<file path="config.mk">
export PLATFORM = ihp-sg13g2
export DESIGN_NAME = uart_tx_arbiter
export DESIGN_NICKNAME = d
export VERILOG_FILES = /design/src/rtl/uart_pkg.sv /design/src/rtl/uart_rr_pick.sv /design/src/rtl/uart_tx_arbiter.sv
export SDC_FILE = /design/constraint.sdc
export NUM_CORES = 1
export LEC_CHECK = 0
export BUFFER_PORTS_ARGS = -buffer_cell sg13g2_buf_2
export CORE_MARGIN = 20
export CORE_UTILIZATION = 30
export DETAILED_ROUTE_END_ITERATION = 6
export SLEW_MARGIN = 10
export SYNTH_ARGS = -nofsm -noshare
export SYNTH_HDL_FRONTEND = slang
export SYNTH_SLANG_ARGS = --single-unit
</file>
<file path="constraint.sdc">
create_clock -name clk -period 4.45 [get_ports clk]
set_clock_uncertainty 0.15 [all_clocks]
set_input_delay 0.2225 -clock clk [delete_from_list [all_inputs] [get_ports clk]]
set_output_delay 0.2225 -clock clk [all_outputs]
set_load 0.005 [all_outputs]
</file>
<file path="src/rtl/uart_pkg.sv">
// Purpose: shared types for the UART transmit arbiter and related UART glue.
//   arb_state_e : arbiter FSM states
//   uart_byte_t : one UART payload byte
package uart_pkg;

  localparam int unsigned BYTE_W = 8;
  localparam int unsigned WD_W   = 24;

  typedef enum logic {
    ARB_IDLE = 1'b0,
    ARB_WAIT = 1'b1
  } arb_state_e;

  typedef logic [BYTE_W-1:0] uart_byte_t;

endpackage

</file>
<file path="src/rtl/uart_rr_pick.sv">
// Purpose: combinational round-robin pick. Returns the first set bit of valid_i
// scanning ptr_i, ptr_i+1, ... wrapping at N (wrap by compare, so any N works).
// Ports:
//   valid_i [N]  request vector
//   ptr_i   [IW] index with highest priority
//   any_o        at least one request present
//   idx_o   [IW] winning index (0 when any_o=0)
module uart_rr_pick #(
  parameter int unsigned N  = 4,
  parameter int unsigned IW = (N > 1) ? $clog2(N) : 1
) (
  input  logic [N-1:0]  valid_i,
  input  logic [IW-1:0] ptr_i,
  output logic          any_o,
  output logic [IW-1:0] idx_o
);

  // Priority scan starting at ptr_i; first hit wins.
  always_comb begin
    int unsigned cand;
    cand  = 0;
    any_o = 1'b0;
    idx_o = '0;
    for (int unsigned k = 0; k < N; k++) begin
      cand = 32'(ptr_i) + k;
      if (cand >= N) cand = cand - N;
      if (!any_o && valid_i[IW'(cand)]) begin
        any_o = 1'b1;
        idx_o = IW'(cand);
      end
    end
  end

endmodule

</file>
<file path="src/rtl/uart_tx_arbiter.sv">
// Purpose: round-robin arbiter sharing one uart_tx byte transmitter among NREQ
// byte-stream clients. One byte is accepted per grant, a one-cycle start strobe
// goes to the transmitter, and the arbiter waits for frame completion. A
// watchdog aborts a frame whose completion never arrives.
// Optional feature: define UART_TX_ARB_LOCK_EN to add req_lock, which keeps the
// current winner at top priority after its frame (packet transfers).
// Ports:
//   clk, rst       clock, synchronous active-high reset
//   req_valid[N]   requester i has a byte pending (held until req_ready)
//   req_data[8N]   byte of requester i at [8*i+7:8*i]
//   req_lock[N]    (UART_TX_ARB_LOCK_EN only) keep priority after frame
//   req_ready[N]   one-cycle accept pulse to the granted requester
//   tx_data[8]     byte to the transmitter
//   tx_start       one-cycle start strobe to the transmitter
//   tx_done        frame-complete pulse from the transmitter
//   busy           frame in flight
//   grant_id       index of last granted requester
//   timeout_err    sticky watchdog flag, cleared only by rst
module uart_tx_arbiter
  import uart_pkg::*;
#(
  parameter int unsigned     NREQ        = 4,
  parameter logic [WD_W-1:0] TIMEOUT_CYC = 24'hFFFFFF,
  localparam int unsigned    GW          = $clog2(NREQ)
) (
  input  logic                   clk,
  input  logic                   rst,
  input  logic [NREQ-1:0]        req_valid,
  input  logic [NREQ*BYTE_W-1:0] req_data,
`ifdef UART_TX_ARB_LOCK_EN
  input  logic [NREQ-1:0]        req_lock,
`endif
  output logic [NREQ-1:0]        req_ready,
  output logic [BYTE_W-1:0]      tx_data,
  output logic                   tx_start,
  input  logic                   tx_done,
  output logic                   busy,
  output logic [GW-1:0]          grant_id,
  output logic                   timeout_err
);

  arb_state_e      state_q, state_d;
  logic [GW-1:0]   rr_ptr_q, rr_ptr_d;
  logic [GW-1:0]   grant_q, grant_d;
  uart_byte_t      data_q, data_d;
  logic [NREQ-1:0] ready_q, ready_d;
  logic            start_q, start_d;
  logic            busy_q, busy_d;
  logic            err_q, err_d;
  logic [WD_W-1:0] wd_q, wd_d;

  logic            pick_any;
  logic [GW-1:0]   pick_idx;
  uart_byte_t      pick_data;
  logic [GW-1:0]   rr_next;
  logic            wd_hit;

  uart_rr_pick #(
    .N  (NREQ),
    .IW (GW)
  ) u_pick (
    .valid_i (req_valid),
    .ptr_i   (rr_ptr_q),
    .any_o   (pick_any),
    .idx_o   (pick_idx)
  );

  assign pick_data = req_data[BYTE_W*32'(pick_idx) +: BYTE_W];

  // Pointer after a finished/aborted frame; wrap by compare for non-pow2 NREQ.
  always_comb begin
    rr_next = (grant_q == GW'(NREQ - 1)) ? '0 : grant_q + GW'(1);
`ifdef UART_TX_ARB_LOCK_EN
    if (req_lock[grant_q]) rr_next = grant_q;
`endif
  end

  assign wd_hit = (TIMEOUT_CYC != '0) && (wd_q == TIMEOUT_CYC - WD_W'(1));

  // Next-state and registered-output logic.
  always_comb begin
    state_d  = state_q;
    rr_ptr_d = rr_ptr_q;
    grant_d  = grant_q;
    data_d   = data_q;
    ready_d  = '0;
    start_d  = 1'b0;
    busy_d   = busy_q;
    err_d    = err_q;
    wd_d     = wd_q;
    case (state_q)
      ARB_IDLE: begin
        busy_d = 1'b0;
        wd_d   = '0;
        if (pick_any) begin
          ready_d = NREQ'(1) << pick_idx;
          start_d = 1'b1;
          data_d  = pick_data;
          grant_d = pick_idx;
          busy_d  = 1'b1;
          state_d = ARB_WAIT;
        end
      end
      ARB_WAIT: begin
        wd_d = wd_q + WD_W'(1);
        // tx_done coinciding with our own start strobe is stale; ignore it.
        if (tx_done && !start_q) begin
          rr_ptr_d = rr_next;
          busy_d   = 1'b0;
          state_d  = ARB_IDLE;
        end else if (wd_hit) begin
          err_d    = 1'b1;
          rr_ptr_d = rr_next;
          busy_d   = 1'b0;
          state_d  = ARB_IDLE;
        end
      end
      default: begin
        state_d = ARB_IDLE;
        busy_d  = 1'b0;
      end
    endcase
  end

  // State and output registers.
  always_ff @(posedge clk) begin
    if (rst) begin
      state_q  <= ARB_IDLE;
      rr_ptr_q <= '0;
      grant_q  <= '0;
      data_q   <= '0;
      ready_q  <= '0;
      start_q  <= 1'b0;
      busy_q   <= 1'b0;
      err_q    <= 1'b0;
      wd_q     <= '0;
    end else begin
      state_q  <= state_d;
      rr_ptr_q <= rr_ptr_d;
      grant_q  <= grant_d;
      data_q   <= data_d;
      ready_q  <= ready_d;
      start_q  <= start_d;
      busy_q   <= busy_d;
      err_q    <= err_d;
      wd_q     <= wd_d;
    end
  end

  assign req_ready   = ready_q;
  assign tx_data     = data_q;
  assign tx_start    = start_q;
  assign busy        = busy_q;
  assign grant_id    = grant_q;
  assign timeout_err = err_q;

endmodule
</file>
==> results of run 1 <==
-- state kept, by name, summed over array words and instances (netlist names) --
name         flops
tx_data          8
wd_q            24
state_q          1
timeout_err      1
rr_ptr_q         2
tx_start         1
req_ready        4
grant_id         2
busy             1
-- cells in the final DEF (no fill, tap or decap) --
cell	n
sg13g2_nand2b_1	3
sg13g2_nand3b_1	4
sg13g2_buf_1	15
sg13g2_tiehi	44
sg13g2_a21oi_1	5
sg13g2_nor2_1	33
sg13g2_nand3_1	9
sg13g2_or3_1	1
sg13g2_and2_1	14
sg13g2_xnor2_1	9
sg13g2_nand2_1	30
sg13g2_nor2b_1	4
sg13g2_a22oi_1	2
sg13g2_inv_1	30
sg13g2_buf_4	9
sg13g2_or2_1	3
sg13g2_dfrbpq_1	44
sg13g2_nor4_2	2
sg13g2_a221oi_1	17
sg13g2_o21ai_1	14
sg13g2_xor2_1	15
sg13g2_buf_2	55
sg13g2_nor3_1	13
sg13g2_nor4_1	4
sg13g2_and4_1	1
sg13g2_nand4_1	8
sg13g2_or4_1	3
sg13g2_dlygate4sd3_1	1
-- cells by family (layout without fill, tap and decap cells) --
group / Yosys count / in the layout
compound gates: 38 / 38
other cells: 1 / 44
buf+inv: 37 / 110
xor+xnor: 24 / 24
flops: 44 / 44
simple gates: 132 / 132
-- cell usage after synthesis --
cell type / number
sg13g2_nor4_1: 4
sg13g2_xnor2_1: 9
sg13g2_tiehi: 1
sg13g2_nand3b_1: 4
sg13g2_nor3_1: 13
sg13g2_nand2_1: 30
sg13g2_inv_1: 26
sg13g2_nor4_2: 2
sg13g2_buf_1: 9
sg13g2_nand2b_1: 3
sg13g2_nor2_1: 33
sg13g2_or4_1: 3
sg13g2_a21oi_1: 5
sg13g2_dfrbpq_1: 44
sg13g2_o21ai_1: 14
sg13g2_a22oi_1: 2
sg13g2_nand3_1: 9
sg13g2_buf_2: 2
sg13g2_nand4_1: 8
sg13g2_or2_1: 3
sg13g2_and4_1: 1
sg13g2_a221oi_1: 17
sg13g2_xor2_1: 15
sg13g2_and2_1: 14
sg13g2_nor2b_1: 4
sg13g2_or3_1: 1
-- power by group --
part / switching (mW) / total (mW) / internal, mW
Clock: 0.0917 / 0.169 / 0.0771
Sequential: 0.00929 / 0.573 / 0.564
Combinational: 0.0566 / 0.100 / 0.0437
-- metrics by stage --
| step | util [%] | hold WS, ns | std cells |
|---|---|---|---|
| 2_1_floorplan | - | 0.120 | 319 |
| 3_3_place_gp | 36.9 | 0.121 | 378 |
| 3_5_place_dp | 36.9 | 0.127 | 378 |
| 4_1_cts | 37.9 | 0.00389 | 391 |
| 5_1_grt | 38.1 | 0.0924 | 392 |
| 6_report | 38.1 | 0.106 | 392 |
-- path summary, 6_finish.rpt --
check | from | depth (start not counted) | endpoint | slack, ns
min | req_data[3] | 3 | tx_data[3] | 0.11
min reg2reg | tx_data[5] | 2 | tx_data[5] | 0.14
max | rst | 9 | tx_data[2] | 2.75
max reg2reg | wd_q[2] | 6 | wd_q[17] | 2.82
-- layer usage --
metal / GRT usage [%] / part of all wire [%] / wire, um / vias to the layer above
Metal3: 7.71 / 47 / 4030 / 40
Metal1: - / - / - / 1161
Metal2: 11.0 / 51 / 4300 / 889
Metal5: 0 / 0 / 0 / -
Metal4: 0.0882 / 2.0 / 173 / 0
-- layout make-up --
| type | instances | area (um^2) | area share (%) |
|---|---|---|---|
| clock inverter | 4 | 21.8 | 0.407 |
| clock buffer | 9 | 131 | 2.44 |
| tie | 44 | 319 | 5.97 |
| sequential | 44 | 2160 | 40.3 |
| timing repair buffer | 71 | 624 | 11.7 |
| inverter | 26 | 142 | 2.64 |
| multi-input combinational | 194 | 1960 | 36.6 |
-- worst register-to-register path, delay by kind of cell, from the launching register on --
kind	cells	stage delay (ns)
simple gates	4	0.81
flops	1	0.23
buf+inv	1	0.19
xor+xnor	1	0.12
-- timing repair --
| action | CTS | global route |
|---|---|---|
| setup endpoints to repair | 0 | 0 |
| hold endpoints to repair | 0 | 1 |
| hold buffers | 0 | 1 |
==> results by group, run 1 <==
Outcome
  – Run status: complete, no violations

Synth
  – #FFs+latches synth: 44
  – Share of Yosys cell area claimed by the top area cell type: 49.6%
  – Leading area contributor after synthesis: sg13g2_dfrbpq_1
  – Number of unique standard cell types used by synthesis: 26
  – Fraction of the mapped netlist area in simple logic gates: 26.9%
  – Share of the yosys chip area belonging to registers: 49.6%
  – Top post-synthesis cells by area: sg13g2_dfrbpq_1 50%, sg13g2_a221oi_1 5.7%, sg13g2_nor2_1 5.5%
  – Post-synthesis instance total: 276
  – Main combinational cell family by area after synthesis: simple AND/OR/NAND/NOR gates
  – Per-instance average area after synthesis: 15.8 um^2
  – Multiplexer share of the synthesized area: 0%
  – Post-synthesis xor/xnor area fraction: 8.01%
  – Synth warnings: 1
  – Post-synthesis instance area: 0.00435 mm^2
  – Post-synthesis compound-gate area fraction: 10.1%

Route
  – Final routed wirelength across all metal layers: 8.51 mm
  – Routed via count: 2,090
  – Vias per cell: 5.33
  – Drt wl/cell: 21.7 um
  – Post-detailed-route DRC marker count: 0
  – Number of nets with antenna violations after detailed routing: 0
  – Drt first-iter violations: 99
  – Total iterations of the first detailed-routing run: 4

Placement
  – PortBufs: 55
  – Sum of net half-perimeters after detailed placement: 7.03 mm
  – Placement-stage worst setup slack: 2.70 ns
  – Placed Area: 0.00518 mm^2
  – GP Congestion: 0.567

Hold path
  – Class of the tightest hold or removal check: input pin to register

Finish
  – Non-Filler Cell Area, Final: 0.00535 mm^2
  – Final antenna diode count: 0
  – Share of post-route cells with drive strength above 1: 16.8%
  – Layout-stage area growth over the synthesis result: 23.1%
  – FILL cells: 919
  – Nets: 429

STA
  – Final setup violation count: 0
  – Fin worst setup slack: 2.75 ns
  – Slew of the pin with the lowest slew margin: 0.427 ns
  – Minimum clock period after layout: 1.70 ns
  – Ratio of final minimum period to clock period: 38.3%
  – Setup repair after global routing missed its margin: false
  – Maximum frequency from static timing analysis: 587 MHz
  – Slew margin rel.: 83.0%
  – Setup total negative slack: 0 ns
  – Max-slew violation count: 0
  – Final hold vios: 0
  – Number of max-fanout violations in the final report: 0

Floorplan
  – Tap cell count: 0
  – Number of placement rows: 31
  – Die outline width: 160 um
  – Die H: 160 um
  – Area of the placeable core: 0.0141 mm^2
  – Initial standard-cell utilization of the core: 30.9%
  – Number of primary I/O pins: 56
  – Die Outline Area: 0.0257 mm^2

Global routing
  – Global routing usage summed across all routing layers: 4.60%
  – Global-route wire length before repair: 13.3 mm
  – Vias in the first global route: 2,184
  – Number of antenna violations at the first check in global routing: 0
  – Overall overflow remaining after global route: 0
  – Pin count of the biggest net entering global routing: 9

Critical path
  – Most common cell on crit path: sg13g2_buf_1
  – Critical Path, Cell by Cell: dlygate4sd3_1 > buf_2 > or3_1 > inv_1 > buf_1 > buf_1 > and2_1 > a221oi_1 > o21ai_1
  – Data arrival time of the worst path: 1.65 ns
  – Setup CP Type: input pin to register
  – Category of the worst setup path launch point: input pin
  – Critical path's slowest cell: sg13g2_dlygate4sd3_1
  – Critical path capture point type: register
  – Crit path max fanout: 8
  – Largest delay share family, worst path: buffers and inverters
  – Delay of the slowest critical-path stage: 0.36 ns
  – Bufs and invs on worst path: 5
  – Critical path required time: 4.40 ns

Clock tree
  – Setup fix buffers added after clock tree synthesis: 0
  – H-Tree Depth: 3
  – Sink count of the clock tree: 44
  – Clock slew seen by the registers of the worst setup and hold paths: 0.05 ns
  – TritonCTS clock tree: built
  – Count of cells resized by post-cts repair: 0
  – Clk Latency, worst-skew pair: 0.23 ns
  – CTS Root Buffer Type: sg13g2_buf_4
  – Clock Path Buffers: 2
  – CTS Buf Count: 9

Power and ir drop
  – Static Leakage: 558 nW
  – Sum of internal, switching and leakage power: 0.843 mW
  – Maximum vdd ir drop: 0.00295 V
  – Power density over cell area: 158 mW/mm^2

Job
  – # Max-Cap Violations: 0
No activity file was read; power rests on OpenSTA's default activity.
==> inputs of run 2 (changes only) <==
--- a/config.mk
+++ b/config.mk
@@ -5,6 +5,7 @@
 export SDC_FILE = /design/constraint.sdc
 export NUM_CORES = 1
 export LEC_CHECK = 0
+export ABC_AREA = 1
 export BUFFER_PORTS_ARGS = -buffer_cell sg13g2_buf_2
 export CORE_MARGIN = 20
 export CORE_UTILIZATION = 30
==> constraint.sdc (replaced) <==
create_clock -name clk -period 1.53 [get_ports clk]
set_clock_uncertainty 0.15 [all_clocks]
set_input_delay 0.0765 -clock clk [delete_from_list [all_inputs] [get_ports clk]]
set_output_delay 0.0765 -clock clk [all_outputs]
set_load 0.005 [all_outputs]
==> run 2 against run 1 <==
Effect of this change:
- the run now ends with setup timing unresolved
- synthesized area rose by 0.75%
- sequential share of layout area fell by 6.2 points
- final area up 19%
- critical path depth increased by 1
- worst setup slack worse by 2.7 ns
- clock-buffer cell count unchanged
- total power rose to 3.2 times the previous value
- cell count grew 26%
- critical path type is now register to register
- critical endpoint is now wd_q[18]
- largest power group unchanged
==> results by group, run 2 <==
Synth
  – Main combinational cell family by area after synthesis: simple AND/OR/NAND/NOR gates
  – Share of Yosys cell area claimed by the top area cell type: 49.2% (-0.37 points)
  – #FFs+latches synth: 44 (unchanged)
  – Share of the yosys chip area belonging to registers: 49.2% (-0.37 points)
  – Post-synthesis compound-gate area fraction: 5.59% (-4.5 points)
  – Primary FF master, synth: sg13g2_dfrbpq_1
  – Most instantiated cells after synthesis: 48 x sg13g2_nand2_1, 44 x sg13g2_dfrbpq_1, 35 x sg13g2_nor2_1
  – Post-synthesis instance area: 0.00438 mm^2 (+0.75%)
  – Synth warnings: 1 (unchanged)
  – Multiplexer share of the synthesized area: 0% (unchanged)
  – Fraction of the mapped netlist area in simple logic gates: 38.4% (+12 points)
  – Post-synthesis xor/xnor area fraction: 0.663% (-7.4 points)
  – Per-instance average area after synthesis: 14.5 um^2 (-7.9%)
  – Number of unique standard cell types used by synthesis: 29 (+12%)
  – Post-synthesis instance total: 302 (+9.4%)
  – Top post-synthesis cells by area: sg13g2_dfrbpq_1 49%, sg13g2_nand2_1 8.0%, sg13g2_nand3_1 7.0%
  – Leading area contributor after synthesis: sg13g2_dfrbpq_1
  – Most used standard cell by instance count after synthesis: sg13g2_nand2_1

Hold path
  – Number of stages on the worst hold path: 5 (+2)
  – Endpoint of the worst hold-timing path: tx_data[1]
  – Startpoint of the most critical hold path: req_data[17]
  – Class of the tightest hold or removal check: input pin to register

Finish
  – Nets: 529 (+23%)
  – Layout-stage area growth over the synthesis result: 45.4%
  – Post-route non-filler standard cell count: 492 (+26%)
  – Final antenna diode count: 0 (unchanged)
  – Most frequent cells in the layout: 59 x sg13g2_buf_2, 44 x sg13g2_tiehi, 42 x sg13g2_nand2_1, 42 x sg13g2_buf_1, 37 x sg13g2_dfrbpq_1
  – Share of post-route cells with drive strength above 1: 23.6% (+6.7 points)
  – Register ranked first by flip-flop count: wd_q
  – Most common library cell in the layout ignoring fill and taps: sg13g2_buf_2
  – Flip-flop count of the largest register, all copies and words added: 24 (unchanged)

Floorplan
  – Initial standard-cell utilization of the core: 31.0% (+0.11 points)
  – Die H: 161 um (+0.28%)
  – Number of placement rows: 31 (unchanged)
  – Die outline width: 161 um (+0.28%)
  – Die Outline Area: 0.0259 mm^2 (+0.56%)
  – Tap cell count: 0 (unchanged)
  – Area of the placeable core: 0.0141 mm^2 (+0.40%)
  – Number of primary I/O pins: 56 (unchanged)

Critical path
  – Critical path required time: 1.48 ns (-2.92 ns)
  – Critical Path, Cell by Cell: nand2_2 > nor2_2 > nand4_1 > nor3_2 > nand3_1 > nor3_2 > buf_2 > buf_1 > nor2_1 > nor3_2
  – Critical R2R Launch: wd_q[2]
  – Bufs and invs on worst path: 2 (-3)
  – Reg-to-reg endpoint: wd_q[18]
  – Most common cell on crit path: sg13g2_nor3_2
  – Crit path max fanout: 3 (-5)
  – Critical path capture point type: register
  – Data arrival time of the worst path: 1.49 ns (-0.16 ns)
  – Largest delay share family, worst path: simple AND/OR/NAND/NOR gates
  – Delay of the slowest critical-path stage: 0.20 ns (-0.16 ns)
  – Setup CP Type: register to register
  – Category of the worst setup path launch point: register
  – Number of cells traversed by the worst register-to-register path: 10 (+4)
  – Critical path's slowest cell: sg13g2_dfrbpq_2
  – Flop-to-flop setup slack: -0.003 ns (-2.82 ns)

Power and ir drop
  – Static Leakage: 522 nW (-6.5%)
  – Maximum vdd ir drop: 0.00565 V (+92%)
  – Power density over cell area: 428 mW/mm^2 (+170%)

STA
  – Final setup violation count: 1 (+1)
  – Slew of the pin with the lowest slew margin: 0.217 ns (-0.210 ns)
  – Minimum hold slack: 0.0164 ns (-0.0898 ns)
  – Fin worst setup slack: -0.00329 ns (-2.75 ns)
  – Setup repair after global routing missed its margin: true
  – Number of max-fanout violations in the final report: 0 (unchanged)
  – Final hold vios: 0 (unchanged)
  – Maximum frequency from static timing analysis: 652 MHz
  – Max-slew violation count: 0 (unchanged)
  – Slew margin rel.: 91.4% (+8.4 points)
  – Minimum clock period after layout: 1.53 ns
  – Ratio of final minimum period to clock period: 100%

Global routing
  – Global-route wire length before repair: 14.7 mm (+10%)
  – Vias in the first global route: 2,509 (+15%)
  – Overall overflow remaining after global route: 0 (unchanged)
  – Pin count of the biggest net entering global routing: 9 (unchanged)
  – Number of antenna violations at the first check in global routing: 0 (unchanged)
  – Global routing usage summed across all routing layers: 4.95% (+0.35 points)

Route
  – Routed via count: 2,448 (+17%)
  – Drt first-iter violations: 105 (+6.1%)
  – Drt wl/cell: 19.4 um (-10%)
  – Final routed wirelength across all metal layers: 9.56 mm (+12%)
  – Total iterations of the first detailed-routing run: 5 (+1)
  – Vias per cell: 4.98 (-6.7%)
  – Number of nets with antenna violations after detailed routing: 0 (unchanged)
  – Post-detailed-route DRC marker count: 0 (unchanged)

Placement
  – Placed cell count: 433 (+15%)
  – Sum of net half-perimeters after detailed placement: 6.86 mm (-2.5%)
  – GP Congestion: 0.589 (+3.8%)
  – PortBufs: 55 (unchanged)
  – Placement-stage worst setup slack: -0.0642 ns (-2.76 ns)

Outcome
  – Failing checks: setup timing
  – Run status: finished, violations left

Clock tree
  – Clock Path Buffers: 2 (unchanged)
  – CTS Buf Count: 9 (unchanged)
  – Clock slew seen by the registers of the worst setup and hold paths: 0.04 ns (about the same)
  – CTS Root Buffer Type: sg13g2_buf_4
  – Clk Latency, worst-skew pair: 0.23 ns (about the same)
  – H-Tree Depth: 3 (unchanged)
  – Sink count of the clock tree: 44 (unchanged)
  – TritonCTS clock tree: built

Job
  – # Max-Cap Violations: 0 (unchanged)
[run 2: cell count changes after synthesis, sizes merged, moves of 8 or more]
cell / change
nand3: +25
nand2b: +22
nand2: +21
a221oi: -17
xor2: -14
and2: -13
nor3: +10
inv: +8
xnor2: -8
[run 2: through the flow]
step,util [%],setup TNS (ns),power [mW],cell area (um^2)
floorplan,-,-0.0862,1.95,4690
global placement,38.3,0,2.10,5410
detailed placement,38.3,-0.220,2.11,5410
CTS,43.2,0,2.66,6100
global route,45.1,-0.799,2.85,6370
finish,45.1,-0.00329,2.72,6370
[run 2: worst max path at each step]
stage	from	end	slack (ns)	depth (start not counted)
global placement	rr_ptr_q[0]	tx_data[3]	0.03	12
floorplan	rr_ptr_q[0]	tx_data[4]	-0.02	10
global route	wd_q[0]	wd_q[18]	-0.09	10
detailed placement	rr_ptr_q[0]	tx_data[1]	-0.06	12
CTS	rr_ptr_q[0]	tx_data[6]	0.002	12
finish	wd_q[2]	wd_q[18]	-0.003	10
[run 2: cell families after synthesis]
group,Yosys count
other cells,1
flops,44
buf+inv,38
compound gates,26
xor+xnor,2
simple gates,191
[run 2: timing repair]
item / CTS / global route
pin swaps: 1 / 18
setup buffers: 2 / 14
endpoints found under the hold margin: 14 / 0
setup endpoints to repair: 8 / 21
hold buffers: 31 / 0
gates resized for setup: 2 / 32
[run 2: worst min-delay path, cell delays in order]
cell	delay [ns]
sg13g2_buf_2	0.06
sg13g2_nand3_1	0.04
sg13g2_nand3_1	0.09
sg13g2_nand3_1	0.06
sg13g2_nand2_1	0.04
[run 2: final cells by class]
type / instances / area (um^2)
clock inverter: 4 / 21.8
sequential: 44 / 2170
multi-input combinational: 219 / 2030
tie: 44 / 319
timing repair buffer: 138 / 1500
inverter: 34 / 200
clock buffer: 9 / 131
fill: 851 / 7750
[run 2: layer usage]
layer / wire [um] / vias up / GRT usage [%]
Metal5: 0 / - / 0
Metal4: 252 / 0 / 0.334
Metal3: 4130 / 45 / 8.16
Metal2: 5180 / 1043 / 11.8
Metal1: - / 1360 / -
[run 2: report_power, final]
| part | switching (mW) | internal, mW |
|---|---|---|
| registers | 0.0298 | 1.66 |
| logic | 0.262 | 0.299 |
| clock network | 0.251 | 0.224 |
==> inputs of run 3 (changes only) <==
--- a/config.mk
+++ b/config.mk
@@ -7,6 +7,7 @@
 export LEC_CHECK = 0
 export ABC_AREA = 1
 export BUFFER_PORTS_ARGS = -buffer_cell sg13g2_buf_2
+export CORE_ASPECT_RATIO = 0.7
 export CORE_MARGIN = 20
 export CORE_UTILIZATION = 30
 export DETAILED_ROUTE_END_ITERATION = 6
==> run 3 against run 2 <==
Effect of this change:
- the run now ends clean
- fmax is 2.6% higher
- largest power group unchanged
- sequential power barely moved
- global-route usage is 0.32 points lower
==> results by group, run 3 (synthesis gave the netlist of run 2 again) <==
Floorplan
  – Initial standard-cell utilization of the core: 30.9% (-0.076 points)
  – Die outline width: 184 um (+15%)
  – Die Outline Area: 0.0260 mm^2 (+0.60%)
  – Tap cell count: 0 (unchanged)
  – Number of primary I/O pins: 56 (unchanged)
  – Area of the placeable core: 0.0142 mm^2 (+0.24%)
  – Number of placement rows: 26 (-16%)
  – Die H: 141 um (-12%)

Critical path
  – Delay of the slowest critical-path stage: 0.23 ns (+0.03 ns)
  – Setup CP Type: register to register
  – Category of the worst setup path launch point: register
  – Crit path max fanout: 8 (+5)
  – Data arrival time of the worst path: 1.40 ns (-0.09 ns)
  – Critical path required time: 1.44 ns (-0.04 ns)
  – Critical path capture point type: register
  – Critical Path, Cell by Cell: xnor2_1 > buf_2 > o21ai_1 > nand2_1 > nand3_1 > nand2_2 > buf_8 > buf_2 > nand2_1 > nand3_1 > nand3_1 > nand2_1
  – Critical path's slowest cell: sg13g2_dfrbpq_2

Clock tree
  – CTS Root Buffer Type: sg13g2_buf_8
  – Sink count of the clock tree: 44 (unchanged)
  – Clock slew seen by the registers of the worst setup and hold paths: 0.03 ns (about the same)
  – Clock Path Buffers: 2 (unchanged)
  – CTS Buf Count: 9 (unchanged)
  – H-Tree Depth: 3 (unchanged)
  – Clk Latency, worst-skew pair: 0.17 ns (-0.06 ns)
  – TritonCTS clock tree: built

Route
  – Routed via count: 2,275 (-7.1%)
  – Drt wl/cell: 18.8 um (-3.1%)
  – Vias per cell: 4.92 (-1.0%)
  – Sum of Metal4 wire segment lengths after detailed routing: 66 um (-74%)
  – Total iterations of the first detailed-routing run: 4 (-1)
  – Final routed wirelength across all metal layers: 8.70 mm (-9.0%)
  – Routed wl Metal3: 4.03 mm (-2.3%)
  – Number of nets with antenna violations after detailed routing: 0 (unchanged)
  – Drt first-iter violations: 74 (-30%)
  – DRT Metal2 WL: 4.60 mm (-11%)
  – Post-detailed-route DRC marker count: 0 (unchanged)
  – Highest signal layer in the routed design: Metal4

Hold path
  – Class of the tightest hold or removal check: input pin to register

Finish
  – Nets: 499 (-5.7%)
  – Layout-stage area growth over the synthesis result: 37.7%
  – Post-route non-filler standard cell count: 462 (-6.1%)
  – FILL cells: 929 (+9.2%)
  – Register ranked first by flip-flop count: wd_q
  – Flip-flop count of the largest register, all copies and words added: 24 (unchanged)
  – Most frequent cells in the layout: 63 x sg13g2_buf_2, 44 x sg13g2_tiehi, 42 x sg13g2_nand2_1
  – Share of post-route cells with drive strength above 1: 27.1% (+3.5 points)
  – Final antenna diode count: 0 (unchanged)
  – Most common library cell in the layout ignoring fill and taps: sg13g2_buf_2

Power and ir drop
  – Power density over cell area: 488 mW/mm^2 (+14%)
  – Maximum vdd ir drop: 0.00792 V (+40%)
  – Static Leakage: 528 nW (+1.1%)
  – Sum of internal, switching and leakage power: 2.94 mW (+7.9%)

Job
  – # Max-Cap Violations: 0 (unchanged)

Global routing
  – Global-route wire length before repair: 13.7 mm (-6.8%)
  – Overall overflow remaining after global route: 0 (unchanged)
  – Global routing usage summed across all routing layers: 4.63% (-0.32 points)
  – Vias in the first global route: 2,415 (-3.7%)
  – Pin count of the biggest net entering global routing: 9 (unchanged)
  – Number of antenna violations at the first check in global routing: 0 (unchanged)

STA
  – Max-slew violation count: 0 (unchanged)
  – Setup repair after global routing missed its margin: true
  – Fin worst setup slack: 0.0356 ns (+0.0389 ns)
  – Setup total negative slack: 0 ns (+0.00329 ns)
  – Ratio of final minimum period to clock period: 97.7% (-2.5 points)
  – Final setup violation count: 0 (-1)
  – Number of max-fanout violations in the final report: 0 (unchanged)
  – Slew of the pin with the lowest slew margin: 0.209 ns (-0.00791 ns)
  – Maximum frequency from static timing analysis: 669 MHz (+2.6%)
  – Final hold vios: 0 (unchanged)
  – Minimum clock period after layout: 1.49 ns (-0.0389 ns)
  – Slew margin rel.: 91.7% (+0.32 points)

Placement
  – Placement-stage worst setup slack: -0.0221 ns (+0.0421 ns)
  – GP Congestion: 0.537 (-8.8%)
  – Placed cell count: 434 (+0.23%)
  – PortBufs: 55 (unchanged)
  – Sum of net half-perimeters after detailed placement: 7.04 mm (+2.7%)

Outcome
  – Run status: complete, no violations
==> run 3: worst max-delay path: cells and delay by family, from the launching register on <==
family	cells	cell delay [ns]
flip-flops	1	0.23
XOR/XNOR	1	0.17
AND/OR/NAND/NOR	7	0.45
AO/OA/AOI/OAI	1	0.07
buffers and inverters	3	0.31
==> run 3: power by group <==
| part | internal (mW) | switching (mW) | total, mW |
|---|---|---|---|
| sequential | 1.66 | 0.0282 | 1.69 |
| combinational | 0.266 | 0.247 | 0.513 |
| clock | 0.440 | 0.296 | 0.736 |
| total | 2.37 | 0.571 | 2.94 |
==> run 3: worst paths after layout <==
kind	from	slack (ns)	cells past startpoint	to
setup / recovery	rr_ptr_q[0]	0.04	12	tx_data[3]
hold / removal	req_data[31]	0.02	4	tx_data[7]
setup reg to reg	rr_ptr_q[0]	0.04	12	tx_data[3]
hold reg to reg	wd_q[22]	0.14	2	wd_q[22]
==> run 3: metal layers <==
metal   track usage [%]  up-vias
Metal1                -     1292
Metal2             10.8      975
Metal3             8.00        8
Metal4                0        0
Metal5                0        -
==> run 3: per-stage QoR <==
step,utilization [%],hold WS (ns),area [um^2]
2_1_floorplan,-,-0.0208,4690
3_3_place_gp,38.7,0.0818,5480
3_5_place_dp,38.7,0.0847,5480
4_1_cts,40.7,0.00199,5760
5_1_grt,42.6,0.00894,6030
6_report,42.6,0.0151,6030
==> run 3: layout make-up <==
cell class	instances	area (um^2)	share of cell area [%]
tie	44	319	5.30
sequential	44	2160	35.9
multi-input combinational	219	2060	34.2
clock inverter	4	21.8	0.361
clock buffer	9	212	3.52
inverter	34	200	3.31
timing repair buffer	108	1050	17.4
==> run 3: repair_timing <==
item                                    CTS  global route
hold endpoints to repair                  3             0
setup buffers                             1            13
resized for setup                         2            34
pin swaps                                 1            12
cloned                                    0             0
hold buffers                              1             0
endpoints found under the setup margin   10            22
